## src/rtl/if_prefetch_if.sv

```systemverilog
// Fetch-side bus bundle for if_prefetch: imem request/response,
// redirect input and decode-facing instruction handshake.
interface if_prefetch_if #(
    parameter int XLEN = 32
);
    logic            imem_req_valid;
    logic [XLEN-1:0] imem_req_addr;
    logic            imem_req_ready;
    logic            imem_rsp_valid;
    logic [XLEN-1:0] imem_rsp_data;
    logic            redirect_valid;
    logic [XLEN-1:0] redirect_target;
    logic            inst_valid;
    logic [XLEN-1:0] inst;
    logic [XLEN-1:0] inst_pc;
    logic            inst_ready;

    modport master (
        output imem_req_valid,
        output imem_req_addr,
        input  imem_req_ready,
        input  imem_rsp_valid,
        input  imem_rsp_data,
        input  redirect_valid,
        input  redirect_target,
        output inst_valid,
        output inst,
        output inst_pc,
        input  inst_ready
    );

    modport slave (
        input  imem_req_valid,
        input  imem_req_addr,
        output imem_req_ready,
        output imem_rsp_valid,
        output imem_rsp_data,
        output redirect_valid,
        output redirect_target,
        input  inst_valid,
        input  inst,
        input  inst_pc,
        output inst_ready
    );
endinterface

```

## src/rtl/if_prefetch.sv

```systemverilog
// Instruction prefetcher: in-order imem fetch into a DEPTH-entry buffer,
// with redirect flush and drop counting of stale in-flight responses.
module if_prefetch #(
    parameter int              XLEN     = 32,
    parameter int              DEPTH    = 4,
    parameter logic [XLEN-1:0] RESET_PC = XLEN'(32'h0000_0000)
) (
    input logic           clk,
    input logic           rst_n,
    if_prefetch_if.master bus
);
    localparam int PW = $clog2(DEPTH);
    localparam int CW = PW + 1;

    typedef logic [XLEN-1:0] word_t;

    word_t         fetch_pc_q, fetch_pc_d;
    logic          run_q;
    logic [CW-1:0] out_cnt_q, out_cnt_d;
    logic [CW-1:0] drop_cnt_q, drop_cnt_d;
    logic [CW-1:0] cnt_q, cnt_d;
    logic [PW-1:0] wr_ptr_q, wr_ptr_d;
    logic [PW-1:0] rd_ptr_q, rd_ptr_d;
    logic [PW-1:0] pq_wr_q, pq_wr_d;
    logic [PW-1:0] pq_rd_q, pq_rd_d;

    word_t fifo_data_q [DEPTH];
    word_t fifo_pc_q   [DEPTH];
    word_t pcq_q       [DEPTH];

    logic          redir;
    logic [CW:0]   used;
    logic          req_valid;
    logic          acc;
    logic          rsp_hit;
    logic          push;
    logic          inst_valid;
    logic          pop;

    always_comb begin
        redir      = bus.redirect_valid;
        used       = {1'b0, out_cnt_q} + {1'b0, cnt_q};
        // Only request when every outstanding response has a free slot.
        req_valid  = rst_n & run_q & ~redir & (used < (CW+1)'(DEPTH));
        acc        = req_valid & bus.imem_req_ready;
        rsp_hit    = bus.imem_rsp_valid & (out_cnt_q != '0);
        push       = rsp_hit & ~redir & (drop_cnt_q == '0);
        inst_valid = rst_n & (cnt_q != '0);
        pop        = inst_valid & bus.inst_ready & ~redir;

        out_cnt_d  = out_cnt_q + CW'(acc) - CW'(rsp_hit);

        drop_cnt_d = drop_cnt_q;
        if (redir) begin
            drop_cnt_d = out_cnt_d;
        end else if (rsp_hit && drop_cnt_q != '0) begin
            drop_cnt_d = drop_cnt_q - CW'(1);
        end

        fetch_pc_d = fetch_pc_q;
        if (redir) begin
            fetch_pc_d = bus.redirect_target & ~word_t'(3);
        end else if (acc) begin
            fetch_pc_d = fetch_pc_q + word_t'(4);
        end

        cnt_d    = cnt_q + CW'(push) - CW'(pop);
        wr_ptr_d = wr_ptr_q + PW'(push);
        rd_ptr_d = rd_ptr_q + PW'(pop);
        if (redir) begin
            cnt_d    = '0;
            wr_ptr_d = '0;
            rd_ptr_d = '0;
        end

        // Outstanding-PC queue tracks every request, dropped or not.
        pq_wr_d = pq_wr_q + PW'(acc);
        pq_rd_d = pq_rd_q + PW'(rsp_hit);
    end

    always_ff @(posedge clk) begin
        if (!rst_n) begin
            fetch_pc_q <= RESET_PC;
            run_q      <= 1'b0;
            out_cnt_q  <= '0;
            drop_cnt_q <= '0;
            cnt_q      <= '0;
            wr_ptr_q   <= '0;
            rd_ptr_q   <= '0;
            pq_wr_q    <= '0;
            pq_rd_q    <= '0;
        end else begin
            fetch_pc_q <= fetch_pc_d;
            run_q      <= 1'b1;
            out_cnt_q  <= out_cnt_d;
            drop_cnt_q <= drop_cnt_d;
            cnt_q      <= cnt_d;
            wr_ptr_q   <= wr_ptr_d;
            rd_ptr_q   <= rd_ptr_d;
            pq_wr_q    <= pq_wr_d;
            pq_rd_q    <= pq_rd_d;
        end
    end

    always_ff @(posedge clk) begin
        if (acc) begin
            pcq_q[pq_wr_q] <= fetch_pc_q;
        end
        if (push) begin
            fifo_data_q[wr_ptr_q] <= bus.imem_rsp_data;
            fifo_pc_q[wr_ptr_q]   <= pcq_q[pq_rd_q];
        end
    end

    assign bus.imem_req_valid = req_valid;
    assign bus.imem_req_addr  = fetch_pc_q;
    assign bus.inst_valid     = inst_valid;
    assign bus.inst           = fifo_data_q[rd_ptr_q];
    assign bus.inst_pc        = fifo_pc_q[rd_ptr_q];

endmodule

```

## src/flat_wrapper.sv

```systemverilog
// flat-port wrapper written by rule: the top's interface ports become plain ports
module if_prefetch_flat 
#(
    parameter int              XLEN     = 32,
    parameter int              DEPTH    = 4,
    parameter logic [XLEN-1:0] RESET_PC = XLEN'(32'h0000_0000)
)
  (clk, rst_n, bus_imem_req_valid, bus_imem_req_addr, bus_imem_req_ready, bus_imem_rsp_valid, bus_imem_rsp_data, bus_redirect_valid, bus_redirect_target, bus_inst_valid, bus_inst, bus_inst_pc, bus_inst_ready);
  if_prefetch_if #(.XLEN(XLEN)) bus_i ();
  input logic clk;
  input logic rst_n;
  output wire logic [$bits(bus_i.imem_req_valid)-1:0] bus_imem_req_valid;
  output wire logic [$bits(bus_i.imem_req_addr)-1:0] bus_imem_req_addr;
  input wire logic [$bits(bus_i.imem_req_ready)-1:0] bus_imem_req_ready;
  input wire logic [$bits(bus_i.imem_rsp_valid)-1:0] bus_imem_rsp_valid;
  input wire logic [$bits(bus_i.imem_rsp_data)-1:0] bus_imem_rsp_data;
  input wire logic [$bits(bus_i.redirect_valid)-1:0] bus_redirect_valid;
  input wire logic [$bits(bus_i.redirect_target)-1:0] bus_redirect_target;
  output wire logic [$bits(bus_i.inst_valid)-1:0] bus_inst_valid;
  output wire logic [$bits(bus_i.inst)-1:0] bus_inst;
  output wire logic [$bits(bus_i.inst_pc)-1:0] bus_inst_pc;
  input wire logic [$bits(bus_i.inst_ready)-1:0] bus_inst_ready;
  assign bus_imem_req_valid = bus_i.imem_req_valid;
  assign bus_imem_req_addr = bus_i.imem_req_addr;
  assign bus_i.imem_req_ready = bus_imem_req_ready;
  assign bus_i.imem_rsp_valid = bus_imem_rsp_valid;
  assign bus_i.imem_rsp_data = bus_imem_rsp_data;
  assign bus_i.redirect_valid = bus_redirect_valid;
  assign bus_i.redirect_target = bus_redirect_target;
  assign bus_inst_valid = bus_i.inst_valid;
  assign bus_inst = bus_i.inst;
  assign bus_inst_pc = bus_i.inst_pc;
  assign bus_i.inst_ready = bus_inst_ready;
  if_prefetch #(.XLEN(XLEN), .DEPTH(DEPTH), .RESET_PC(RESET_PC)) u_core (.clk(clk), .rst_n(rst_n), .bus(bus_i));
endmodule
```

## config.mk

```make
export PLATFORM = ihp-sg13g2
export DESIGN_NAME = if_prefetch_flat
export DESIGN_NICKNAME = d
export VERILOG_FILES = /design/src/rtl/if_prefetch_if.sv /design/src/rtl/if_prefetch.sv /design/src/flat_wrapper.sv
export SDC_FILE = /design/constraint.sdc
export NUM_CORES = 1
export LEC_CHECK = 0
export BUFFER_PORTS_ARGS = -buffer_cell sg13g2_buf_2
export CAP_MARGIN = 15
export CORE_MARGIN = 25
export CORE_UTILIZATION = 54
export DETAILED_ROUTE_END_ITERATION = 12
export PLACE_DENSITY = 0.74
export SLEW_MARGIN = 30
export SYNTH_ARGS = -nofsm -noshare
export SYNTH_HDL_FRONTEND = slang
export SYNTH_SLANG_ARGS = --single-unit
```

## constraint.sdc

```tcl
create_clock -name clk -period 3.5 [get_ports clk]
set_clock_uncertainty 0.15 [all_clocks]
set_input_delay 0.525 -clock clk [delete_from_list [all_inputs] [get_ports clk]]
set_output_delay 0.525 -clock clk [all_outputs]
set_load 0.005 [all_outputs]
```

## ihp-sg13g2_excerpts/config.mk

```make
# Some lines of ihp-sg13g2/config.mk
# A value set with ?= is a default, which the design's own settings replace.
export DONT_USE_CELLS += \
sg13g2_lgcp_1 \
sg13g2_sighold \
sg13g2_slgcp_1 \
sg13g2_dfrbp_2
export CORE_MARGIN ?= 17.5
export PLACE_DENSITY ?= 0.65
export MIN_ROUTING_LAYER    ?= Metal2
export MAX_ROUTING_LAYER    ?= Metal5
```

## ihp-sg13g2_excerpts/tech.lef

```lef
# Some lines of ihp-sg13g2/lef/sg13g2_tech.lef
LAYER Metal1
  TYPE ROUTING ;
  DIRECTION HORIZONTAL ;
  PITCH 0.42 ;
  WIDTH 0.16 ;
END Metal1
LAYER Metal2
  TYPE ROUTING ;
  DIRECTION VERTICAL ;
  PITCH 0.48 ;
  WIDTH 0.20 ;
END Metal2
LAYER Metal3
  TYPE ROUTING ;
  DIRECTION HORIZONTAL ;
  PITCH 0.42 ;
  WIDTH 0.20 ;
END Metal3
LAYER Metal4
  TYPE ROUTING ;
  DIRECTION VERTICAL ;
  PITCH 0.48 ;
  WIDTH 0.20 ;
END Metal4
LAYER Metal5
  TYPE ROUTING ;
  DIRECTION HORIZONTAL ;
  PITCH 0.42 ;
  WIDTH 0.20 ;
END Metal5
# Some lines of ihp-sg13g2/lef/sg13g2_stdcell.lef
SITE CoreSite
  CLASS CORE ;
  SIZE 0.48 BY 3.78 ;
END CoreSite
```

## ihp-sg13g2_excerpts/setRC.tcl

```tcl
# Some lines of ihp-sg13g2/setRC.tcl
# kohm/um and pF/um, for estimates until the routed wires are extracted.
set_layer_rc -layer Metal2 -resistance 2.53519E-03 -capacitance 1.69121E-04
set_layer_rc -layer Metal3 -resistance 1.54329E-03 -capacitance 1.82832E-04
set_layer_rc -layer Metal4 -resistance 6.31424E-04 -capacitance 1.66454E-04
set_layer_rc -layer Metal5 -resistance 6.84051E-04 -capacitance 8.57431E-05
set_wire_rc -signal -resistance 2.07259E-03 -capacitance 1.73072E-04
set_wire_rc -clock -resistance 2.48603E-03 -capacitance 1.44812E-04
```

## ihp-sg13g2_excerpts/cells.lib

```liberty
/* Parts of the Liberty data used for synthesis and timing (excerpt, values as in the source).
   Cells: for some kinds of gate, the type with the most total area after synthesis of run 1. It
   also covers part of the worst setup path after layout of run 1. Delay tables are given for some
   arcs of that path, cut to the rows and columns near its slews and loads. Of an arc's conditions,
   only those that set its delay on the path are kept. Other cells, attributes and tables are
   omitted. */
/* ihp-sg13g2/lib/sg13g2_stdcell_typ_1p20V_25C.lib */
library (sg13g2_stdcell_typ_1p20V_25C) {
  delay_model : table_lookup;
  capacitive_load_unit (1,pf);
  leakage_power_unit : "1pW";
  time_unit : "1ns";
  voltage_unit : "1V";
  nom_temperature : 25;
  nom_voltage : 1.2;
  operating_conditions (sg13g2_stdcell_typ_1p20V_25C) {
    process : 1;
    temperature : 25;
    voltage : 1.2;
  }
  lu_table_template (TIMING_DELAY_7x7ds1) {
    variable_1 : input_net_transition;
    variable_2 : total_output_net_capacitance;
  }
  cell (sg13g2_a21oi_1) {
    area : 9.072;
    cell_leakage_power : 114.477;
    pin (Y) {
      direction : "output";
      function : "!((A1*A2)+B1)";
      max_capacitance : 0.3;
    }
    pin (A1) {
      direction : "input";
      capacitance : 0.00301392;
    }
    pin (A2) {
      direction : "input";
      capacitance : 0.00304949;
    }
    pin (B1) {
      direction : "input";
      capacitance : 0.00287829;
    }
  }
  cell (sg13g2_and4_1) {
    area : 14.5152;
    pin (X) {
      direction : "output";
      function : "(A*B*C*D)";
      max_capacitance : 0.3;
      timing () {
        related_pin : "C";
        timing_sense : positive_unate;
        timing_type : combinational;
        cell_rise (TIMING_DELAY_7x7ds1) {
          index_1 ("0.0966, 0.174, 0.3294");
          index_2 ("0.039, 0.0648");
          values ( \
            "0.292928, 0.36531", \
            "0.315775, 0.388469", \
            "0.353256, 0.42628" \
          );
        }
      }
    }
    pin (A) {
      direction : "input";
      capacitance : 0.00236977;
    }
    pin (B) {
      direction : "input";
      capacitance : 0.00249579;
    }
    pin (C) {
      direction : "input";
      capacitance : 0.00249119;
    }
    pin (D) {
      direction : "input";
      capacitance : 0.00249915;
    }
  }
  cell (sg13g2_buf_1) {
    area : 7.2576;
    pin (X) {
      direction : "output";
      function : "A";
      max_capacitance : 0.3;
      timing () {
        related_pin : "A";
        timing_sense : positive_unate;
        timing_type : combinational;
        cell_rise (TIMING_DELAY_7x7ds1) {
          index_1 ("0.174, 0.3294, 0.6408, 1.263");
          index_2 ("0.0648, 0.108");
          values ( \
            "0.286279, 0.406452", \
            "0.317797, 0.437829", \
            "0.363637, 0.483223", \
            "0.429152, 0.5489" \
          );
        }
      }
    }
    pin (A) {
      direction : "input";
      capacitance : 0.00226339;
    }
  }
  cell (sg13g2_buf_8) {
    area : 23.5872;
    cell_leakage_power : 692.69;
    pin (X) {
      direction : "output";
      function : "A";
      max_capacitance : 2.4;
    }
    pin (A) {
      direction : "input";
      capacitance : 0.00856578;
    }
  }
  cell (sg13g2_dfrbpq_1) {
    area : 48.9888;
    cell_leakage_power : 510.516;
    pin (Q) {
      direction : "output";
      function : "IQ";
      max_capacitance : 0.3;
    }
    pin (CLK) {
      direction : "input";
      capacitance : 0.00276968;
    }
    pin (D) {
      direction : "input";
      capacitance : 0.00141962;
    }
    pin (RESET_B) {
      direction : "input";
      capacitance : 0.00508666;
    }
    ff (IQ,IQN) {
      clear : "RESET_B'";
      clocked_on : "CLK";
      next_state : "D";
    }
  }
  cell (sg13g2_mux2_1) {
    area : 18.144;
    cell_leakage_power : 246.339;
    pin (X) {
      direction : "output";
      function : "(!S*A0)+(S*A1)";
      max_capacitance : 0.3;
      timing () {
        related_pin : "S";
        timing_sense : negative_unate;
        timing_type : combinational;
        when : "(A0 * !A1)";
        cell_fall (TIMING_DELAY_7x7ds1) {
          index_1 ("0.174, 0.3294");
          index_2 ("0.001, 0.0234, 0.039");
          values ( \
            "0.193266, 0.259153, 0.295551", \
            "0.223782, 0.289763, 0.326061" \
          );
        }
      }
    }
    pin (A0) {
      direction : "input";
      capacitance : 0.00278055;
    }
    pin (A1) {
      direction : "input";
      capacitance : 0.00288461;
    }
    pin (S) {
      direction : "input";
      capacitance : 0.00505031;
    }
  }
  cell (sg13g2_nand2_2) {
    area : 10.8864;
    pin (Y) {
      direction : "output";
      function : "!(A*B)";
      max_capacitance : 0.6;
      timing () {
        related_pin : "B";
        timing_sense : negative_unate;
        timing_type : combinational;
        cell_fall (TIMING_DELAY_7x7ds1) {
          index_1 ("0.174, 0.3294");
          index_2 ("0.001, 0.0468");
          values ( \
            "0.0707263, 0.201703", \
            "0.0874377, 0.253501" \
          );
        }
      }
    }
    pin (A) {
      direction : "input";
      capacitance : 0.00559162;
    }
    pin (B) {
      direction : "input";
      capacitance : 0.00571313;
    }
  }
  cell (sg13g2_o21ai_1) {
    area : 9.072;
    cell_leakage_power : 126.64;
    pin (Y) {
      direction : "output";
      function : "!((A1+A2)*B1)";
      max_capacitance : 0.3;
    }
    pin (A1) {
      direction : "input";
      capacitance : 0.00337155;
    }
    pin (A2) {
      direction : "input";
      capacitance : 0.0033406;
    }
    pin (B1) {
      direction : "input";
      capacitance : 0.00320963;
    }
  }
}
```

[Cells and area after synthesis of run 1, for the excerpt's cell types]
Cells by type
  dfrbpq_1: count 416, total area 20379.3 µm²
  mux2_1: count 373, total area 6767.7 µm²
  buf_8: count 38, total area 896.3 µm²
  buf_1: count 45, total area 326.6 µm²
  a21oi_1: count 32, total area 290.3 µm²
  o21ai_1: count 31, total area 281.2 µm²
  and4_1: count 6, total area 87.1 µm²
  nand2_2: count 1, total area 10.9 µm²
  types not in the excerpt (34): count 359, total area 6388.0 µm²
  total: count 1301, total area 35427.4 µm²

[Slew, load and delay along the final worst setup path of run 1]
Extracted parasitics: loads include the wires, and delays are computed at the effective capacitance, not at the whole load.
Launch
  path type: input-to-reg
  input arrival: 0.5250 ns
Arc by arc
  buf_2: timing arc A -> X, edges rise -> rise, input wire delay 0.0005 ns, input slew 0.0010 ns, fanout 8, load capacitance 0.0364 pF, cell delay 0.1013 ns, arrival at the output 0.6268 ns
  nor2b_2: timing arc B_N -> Y, edges rise -> rise, input wire delay 0.0006 ns, input slew 0.0828 ns, fanout 8, load capacitance 0.0619 pF, cell delay 0.2884 ns, arrival at the output 0.9159 ns
  and4_1: timing arc C -> X, edges rise -> rise, input wire delay 0.0005 ns, input slew 0.2646 ns, fanout 8, load capacitance 0.0412 pF, cell delay 0.3434 ns, arrival at the output 1.2597 ns
  nand2_2: timing arc B -> Y, edges rise -> fall, input wire delay 0.0001 ns, input slew 0.1823 ns, fanout 6, load capacitance 0.0368 pF, cell delay 0.1751 ns, arrival at the output 1.4350 ns
  nor3_1: timing arc C -> Y, edges fall -> rise, input wire delay 0.0002 ns, input slew 0.1382 ns, fanout 6, load capacitance 0.0478 pF, cell delay 0.5152 ns, arrival at the output 1.9504 ns
  buf_1: timing arc A -> X, edges rise -> rise, input wire delay 0.0012 ns, input slew 0.6121 ns, fanout 8, load capacitance 0.0681 pF, cell delay 0.3677 ns, arrival at the output 2.3193 ns
  mux2_1: timing arc S -> X, edges rise -> fall, input wire delay 0.0012 ns, input slew 0.2821 ns, fanout 1, load capacitance 0.0024 pF, cell delay 0.2188 ns, arrival at the output 2.5392 ns
At the end point
  arrival time: 2.5393 ns
  required time: 3.5580 ns
  setup slack: 1.0188 ns

==> flow_summary.json, run 1 <==
{
  "status": "completed",
  "critPathLaunch": "rst_n",
  "clock_path_buffers": 3,
  "min_period_ns": 2.48,
  "cts_resized": 0,
  "synth_xor_area_frac": 0.00819,
  "clkTransAtPathRegs_ns": 0.03,
  "fin_crit_sh": 0.709,
  "timing.fmax_ghz": 0.403,
  "tns_ns": 0,
  "synth.avg_cell_area_um2": 27.2,
  "muxShareOfSynthArea": 0.290,
  "place_congestion": 0.545,
  "multi_input_area_um2": 12900,
  "critPathKind": "primary input to flop",
  "wl_per_cell_um": 31.1,
  "rr_endpoint": "u_core.fifo_data_q[2][17]",
  "ys.flop_type": "dfrbpq_1",
  "num-nets-final": 2004,
  "rows": 67,
  "clock-sinks": 416,
  "antenna_found_initial": 0,
  "rrSetupSlack_ns": 1.28,
  "cts_setup_buffers": 0,
  "r2r_start": "u_core.out_cnt_q[0]",
  "synth-compound-area-share": 0.0240,
  "drv_cap": 0,
  "core_um2": 64700,
  "drive_gt1_frac": 0.127,
  "tapCellCount": 0,
  "diodes": 0,
  "grt_pass1_vias": 12500,
  "via_per_inst": 5.84,
  "yosysMostFrequentCell": "dfrbpq_1",
  "final_util": 0.643,
  "synth_area_leader_cell": "dfrbpq_1",
  "yosysSeqAreaShare": 0.575,
  "drv_slew": 0,
  "start_util": 0.548,
  "slew_headroom": 0.756,
  "grt_start_max_net_pins": 9,
  "cp-start-kind": "primary input",
  "worstMarginPinSlew_ns": 0.612,
  "synth_common_cells": "dfrbpq_1 (416), mux2_1 (373), mux4_1 (92)",
  "ios": 168,
  "fillers": 2909,
  "synthTopCellsByArea": "dfrbpq_1 (58%), mux2_1 (19%), mux4_1 (9.9%)",
  "endpoint": "u_core.pcq_q[0][24]",
  "setup_ws_ns": 1.02,
  "overflow": 0,
  "dieArea_um2": 93700,
  "critPathRequiredTime_ns": 3.56,
  "ys_seq_elements": 416,
  "areaGrowthSynthToFinish_pct": 17.5,
  "critPathArrivalTime_ns": 2.54,
  "netlist.area_leader.share": 0.575,
  "cts-root-buf": "buf_8",
  "grt_pass1_wl_mm": 92.1,
  "crit_fanout": 8,
  "finalSetupViolCount": 0,
  "cts_hold_buf": 0,
  "clk_latency_ns": 0.34,
  "rsz0062_at_grt": "false",
  "register_area_um2": 20400,
  "placed_area_um2": 38900,
  "die_y_um": 306,
  "ir_drop_mv": 8.25,
  "dieWidth_um": 306,
  "p_per_area_nw_per_um2": 272,
  "synth_comb_area_leader": "multiplexers",
  "dr.pass1.iters": 4,
  "drtIter0Drc": 410,
  "ys_warn_count": 1,
  "syn_inst": 1301,
  "port_buffers": 161,
  "synth_area_um2": 35400,
  "min_path_type": "flop to flop",
  "cts_made_buffers": 61,
  "htree_levels": 3,
  "ant_nets": 0,
  "yosys.area_share.simple": 0.0418,
  "grt_usage": 0.0833,
  "vias": 11300,
  "ys_types": 42,
  "rr_worst_depth": 7,
  "drc": 0,
  "power.leakage_nw": 1720,
  "drv_fanout": 0,
  "hpwl_mm": 45.7,
  "cp-end-kind": "flop",
  "hold_viol_final": 0,
  "cts_tree": "done",
  "final_area_um2": 41600,
  "pre_cts_ws_ns": 0.652,
  "wl_mm": 60.2
}
-- kinds of logic (layout without fill, tap and decap cells) --
| kind of cell | count (synthesis) | after routing |
|---|---|---|
| flip-flops | 416 | 416 |
| AO/OA/AOI/OAI | 86 | 86 |
| other | 2 | 420 |
| AND/OR/NAND/NOR | 158 | 158 |
| XOR/XNOR | 20 | 20 |
| buffers and inverters | 154 | 371 |
| multiplexers | 465 | 465 |
-- state kept, by name (all words and copies together), names as in the netlist --
signal	cells
u_core.cnt_q	3
u_core.run_q	1
u_core.fifo_pc_q	120
u_core.bus.imem_req_addr	30
u_core.out_cnt_q	3
u_core.rd_ptr_q	2
u_core.drop_cnt_q	3
u_core.pq_rd_q	2
u_core.pcq_q	120
u_core.fifo_data_q	128
u_core.pq_wr_q	2
u_core.wr_ptr_q	2
-- report_power, final --
group / switching, mW / internal (mW)
Combinational: 0.299 / 0.375
Clock: 1.33 / 2.50
Sequential: 0.0832 / 6.74
Total: 1.71 / 9.62
-- cells in the final DEF (no fill, tap or decap), types with 15 or more instances in the layout --
| cell | count |
|---|---|
| xnor2_1 | 16 |
| o21ai_1 | 31 |
| mux2_1 | 373 |
| tiehi | 416 |
| buf_2 | 168 |
| a21oi_1 | 32 |
| nor3_1 | 17 |
| buf_1 | 122 |
| buf_16 | 56 |
| dfrbpq_1 | 416 |
| nand3_1 | 15 |
| mux4_1 | 92 |
| nand2_1 | 25 |
| nor2_1 | 33 |
-- metrics by stage --
step | hold WS (ns) | total power, mW | std cells
5_1_grt | 0.163 | 11.6 | 1936
6_report | 0.164 | 11.3 | 1936
2_1_floorplan | 0.149 | 7.31 | 1719
3_3_place_gp | 0.158 | 7.54 | 1871
4_1_cts | 0.168 | 11.4 | 1936
3_5_place_dp | 0.159 | 7.56 | 1871
-- critical path, cell delays in order --
cell     delay [ns]
buf_2          0.10
nor2b_2        0.29
and4_1         0.34
nand2_2        0.18
nor3_1         0.52
buf_1          0.37
mux2_1         0.22
-- metal layers --
metal	vias to the layer above	routed length, um	global-route usage
Metal1	6035	-	-
Metal2	5170	32400	0.202
Metal3	107	27100	0.137
Metal4	0	708	0.0000456
Metal5	-	0	0
-- worst min-delay path by stage --
stage	cells past startpoint	end	slack (ns)	startpoint
floorplan	1	u_core.fifo_data_q[1][0]	0.15	u_core.fifo_data_q[1][0]
detailed placement	1	u_core.pcq_q[0][14]	0.16	u_core.pcq_q[0][14]
global route	1	u_core.run_q	0.16	rst_n
global placement	1	u_core.fifo_pc_q[1][29]	0.16	u_core.fifo_pc_q[1][29]
CTS	1	u_core.fifo_data_q[0][29]	0.17	u_core.fifo_data_q[0][29]
finish	1	u_core.fifo_data_q[0][29]	0.16	u_core.fifo_data_q[0][29]
-- area by class of cell --
cell class	count	share of cell area
flip-flops and latches	416	0.490
multi-input cells	729	0.310
tie cells	420	0.0733
clock buffers	65	0.0661
repair buffers	292	0.0590
inverters	14	0.00187
(Power assumes the default switching activity.)
==> inputs of run 2 (changes only) <==
clock period = 2.5 ns   (was 3.5 ns; I/O delays follow)
==> run 2 against run 1 <==
  * Final area increased by 0.24%
  * Clock power increased by 40%
  * Register-to-register slack got worse by 0.88 ns
  * Setup slack got worse by 0.62 ns
  * Hold slack got worse by 0.11 ns
  * Total power increased by 40%
  * Flip-flop and latch count unchanged
  * Routed wire length increased by 0.72%
  * Via count increased by 0.49%
  * Final cell count increased by 0.57%
  * Die area unchanged
  * Critical path type is now flop to flop
==> flow_summary.json, run 2 (synthesis gave the netlist of run 1 again) <==
{
  "status": "completed",
  "dieArea_um2": 93700,
  "critPathRequiredTime_ns": 2.57,
  "critPathArrivalTime_ns": 2.17,
  "cts_resized": 0,
  "overflow": 0,
  "areaGrowthSynthToFinish_pct": 17.7,
  "hold_ws_ns": 0.0549,
  "final_util": 0.645,
  "mostFrequentLayoutCells": "dfrbpq_1 (416), tiehi (416), mux2_1 (373)",
  "port_buffers": 161,
  "wl_per_cell_um": 31.1,
  "antenna_found_initial": 0,
  "start_util": 0.548,
  "top_regs": "u_core.fifo_data_q x128, u_core.fifo_pc_q x120, u_core.pcq_q x120",
  "dr.pass1.iters": 4,
  "die_y_um": 306,
  "clk_latency_ns": 0.34,
  "via_per_inst": 5.84,
  "setup_ws_ns": 0.400,
  "drtIter0Drc": 443,
  "clock-sinks": 416,
  "clock_path_buffers": 3,
  "drv_cap": 0,
  "drv_slew": 0,
  "regMostFlops": "u_core.fifo_data_q",
  "ios": 168,
  "diodes": 0,
  "power.leakage_nw": 1720,
  "rrSetupSlack_ns": 0.40,
  "worstMarginPinSlew_ns": 0.486,
  "cts_setup_buffers": 0,
  "wl_metal2_mm": 32.8,
  "num-nets-final": 2015,
  "drive_gt1_frac": 0.134,
  "hpwl_mm": 46.0,
  "slew_headroom": 0.806,
  "clkTransAtPathRegs_ns": 0.03,
  "cp-end-kind": "flop",
  "finalSetupViolCount": 0,
  "critPathKind": "flop to flop",
  "wl_mm": 60.6,
  "fin_crit_sh": 0.840,
  "grt_pass1_wl_mm": 92.5,
  "largest_reg_flops": 128,
  "route.metal3.wl_mm": 26.9,
  "ir_drop_mv": 6.76,
  "place_congestion": 0.539,
  "hold_viol_final": 0,
  "core_um2": 64700,
  "pre_cts_ws_ns": 0.177,
  "drv_fanout": 0,
  "multi_input_area_um2": 12900,
  "dieWidth_um": 306,
  "timing.fmax_ghz": 0.476,
  "cts-root-buf": "buf_8",
  "p_per_area_nw_per_um2": 381,
  "cts_hold_buf": 0,
  "vias": 11400,
  "crit_fanout": 8,
  "register_area_um2": 20400,
  "rows": 67,
  "grt_start_max_net_pins": 9,
  "dr_wl_metal4_um": 933,
  "min_period_ns": 2.10,
  "htree_levels": 3,
  "tapCellCount": 0,
  "grt_usage": 0.0839,
  "drc": 0,
  "min_path_type": "primary input to flop",
  "grt_pass1_vias": 12600,
  "cts_made_buffers": 61,
  "tns_ns": 0,
  "ant_nets": 0,
  "cp-start-kind": "flop",
  "fillers": 2924,
  "cts_tree": "done",
  "rsz0062_at_grt": "false"
}
## run 2: layer usage
layer | share of wire | GRT usage
Metal2 | 0.54 | 0.207
Metal4 | 0.015 | 0.00114
Metal5 | 0 | 0
Metal3 | 0.44 | 0.135
## run 2: final cells by class
cell class              count  share of cell area
flip-flops and latches    416               0.489
multi-input cells         729               0.309
tie cells                 420              0.0731
inverters                  14             0.00187
repair buffers            303              0.0613
clock buffers              65              0.0660
## run 2: through the flow
step / cell area (um^2) / std cells / power, mW
after global routing: 41700 / 1947 / 16.3
after detailed placement: 39000 / 1882 / 10.6
after CTS: 41700 / 1947 / 15.9
after global placement: 39000 / 1882 / 10.6
final: 41700 / 1947 / 15.9
after floorplan: 38500 / 1719 / 10.2
## run 2: power breakdown
part / switching, mW / internal [mW]
Combinational: 0.419 / 0.526
Sequential: 0.117 / 9.44
Clock: 1.87 / 3.49
## run 2: worst paths after layout
check                          start                      end  depth (start not counted)
max              u_core.out_cnt_q[0]  u_core.fifo_pc_q[0][15]                          8
min                            rst_n             u_core.run_q                          1
max reg2reg      u_core.out_cnt_q[0]  u_core.fifo_pc_q[0][15]                          8
min reg2reg  u_core.fifo_pc_q[3][30]  u_core.fifo_pc_q[3][30]                          1
## run 2: critical path: stages (launching register included)
cell and delay, ns:
dfrbpq_1 0.26, nor3_2 0.09, nor4_1 0.43, inv_2 0.11, nor3_1 0.20, buf_4 0.20, buf_4 0.15, buf_2 0.18
mux2_1 0.20
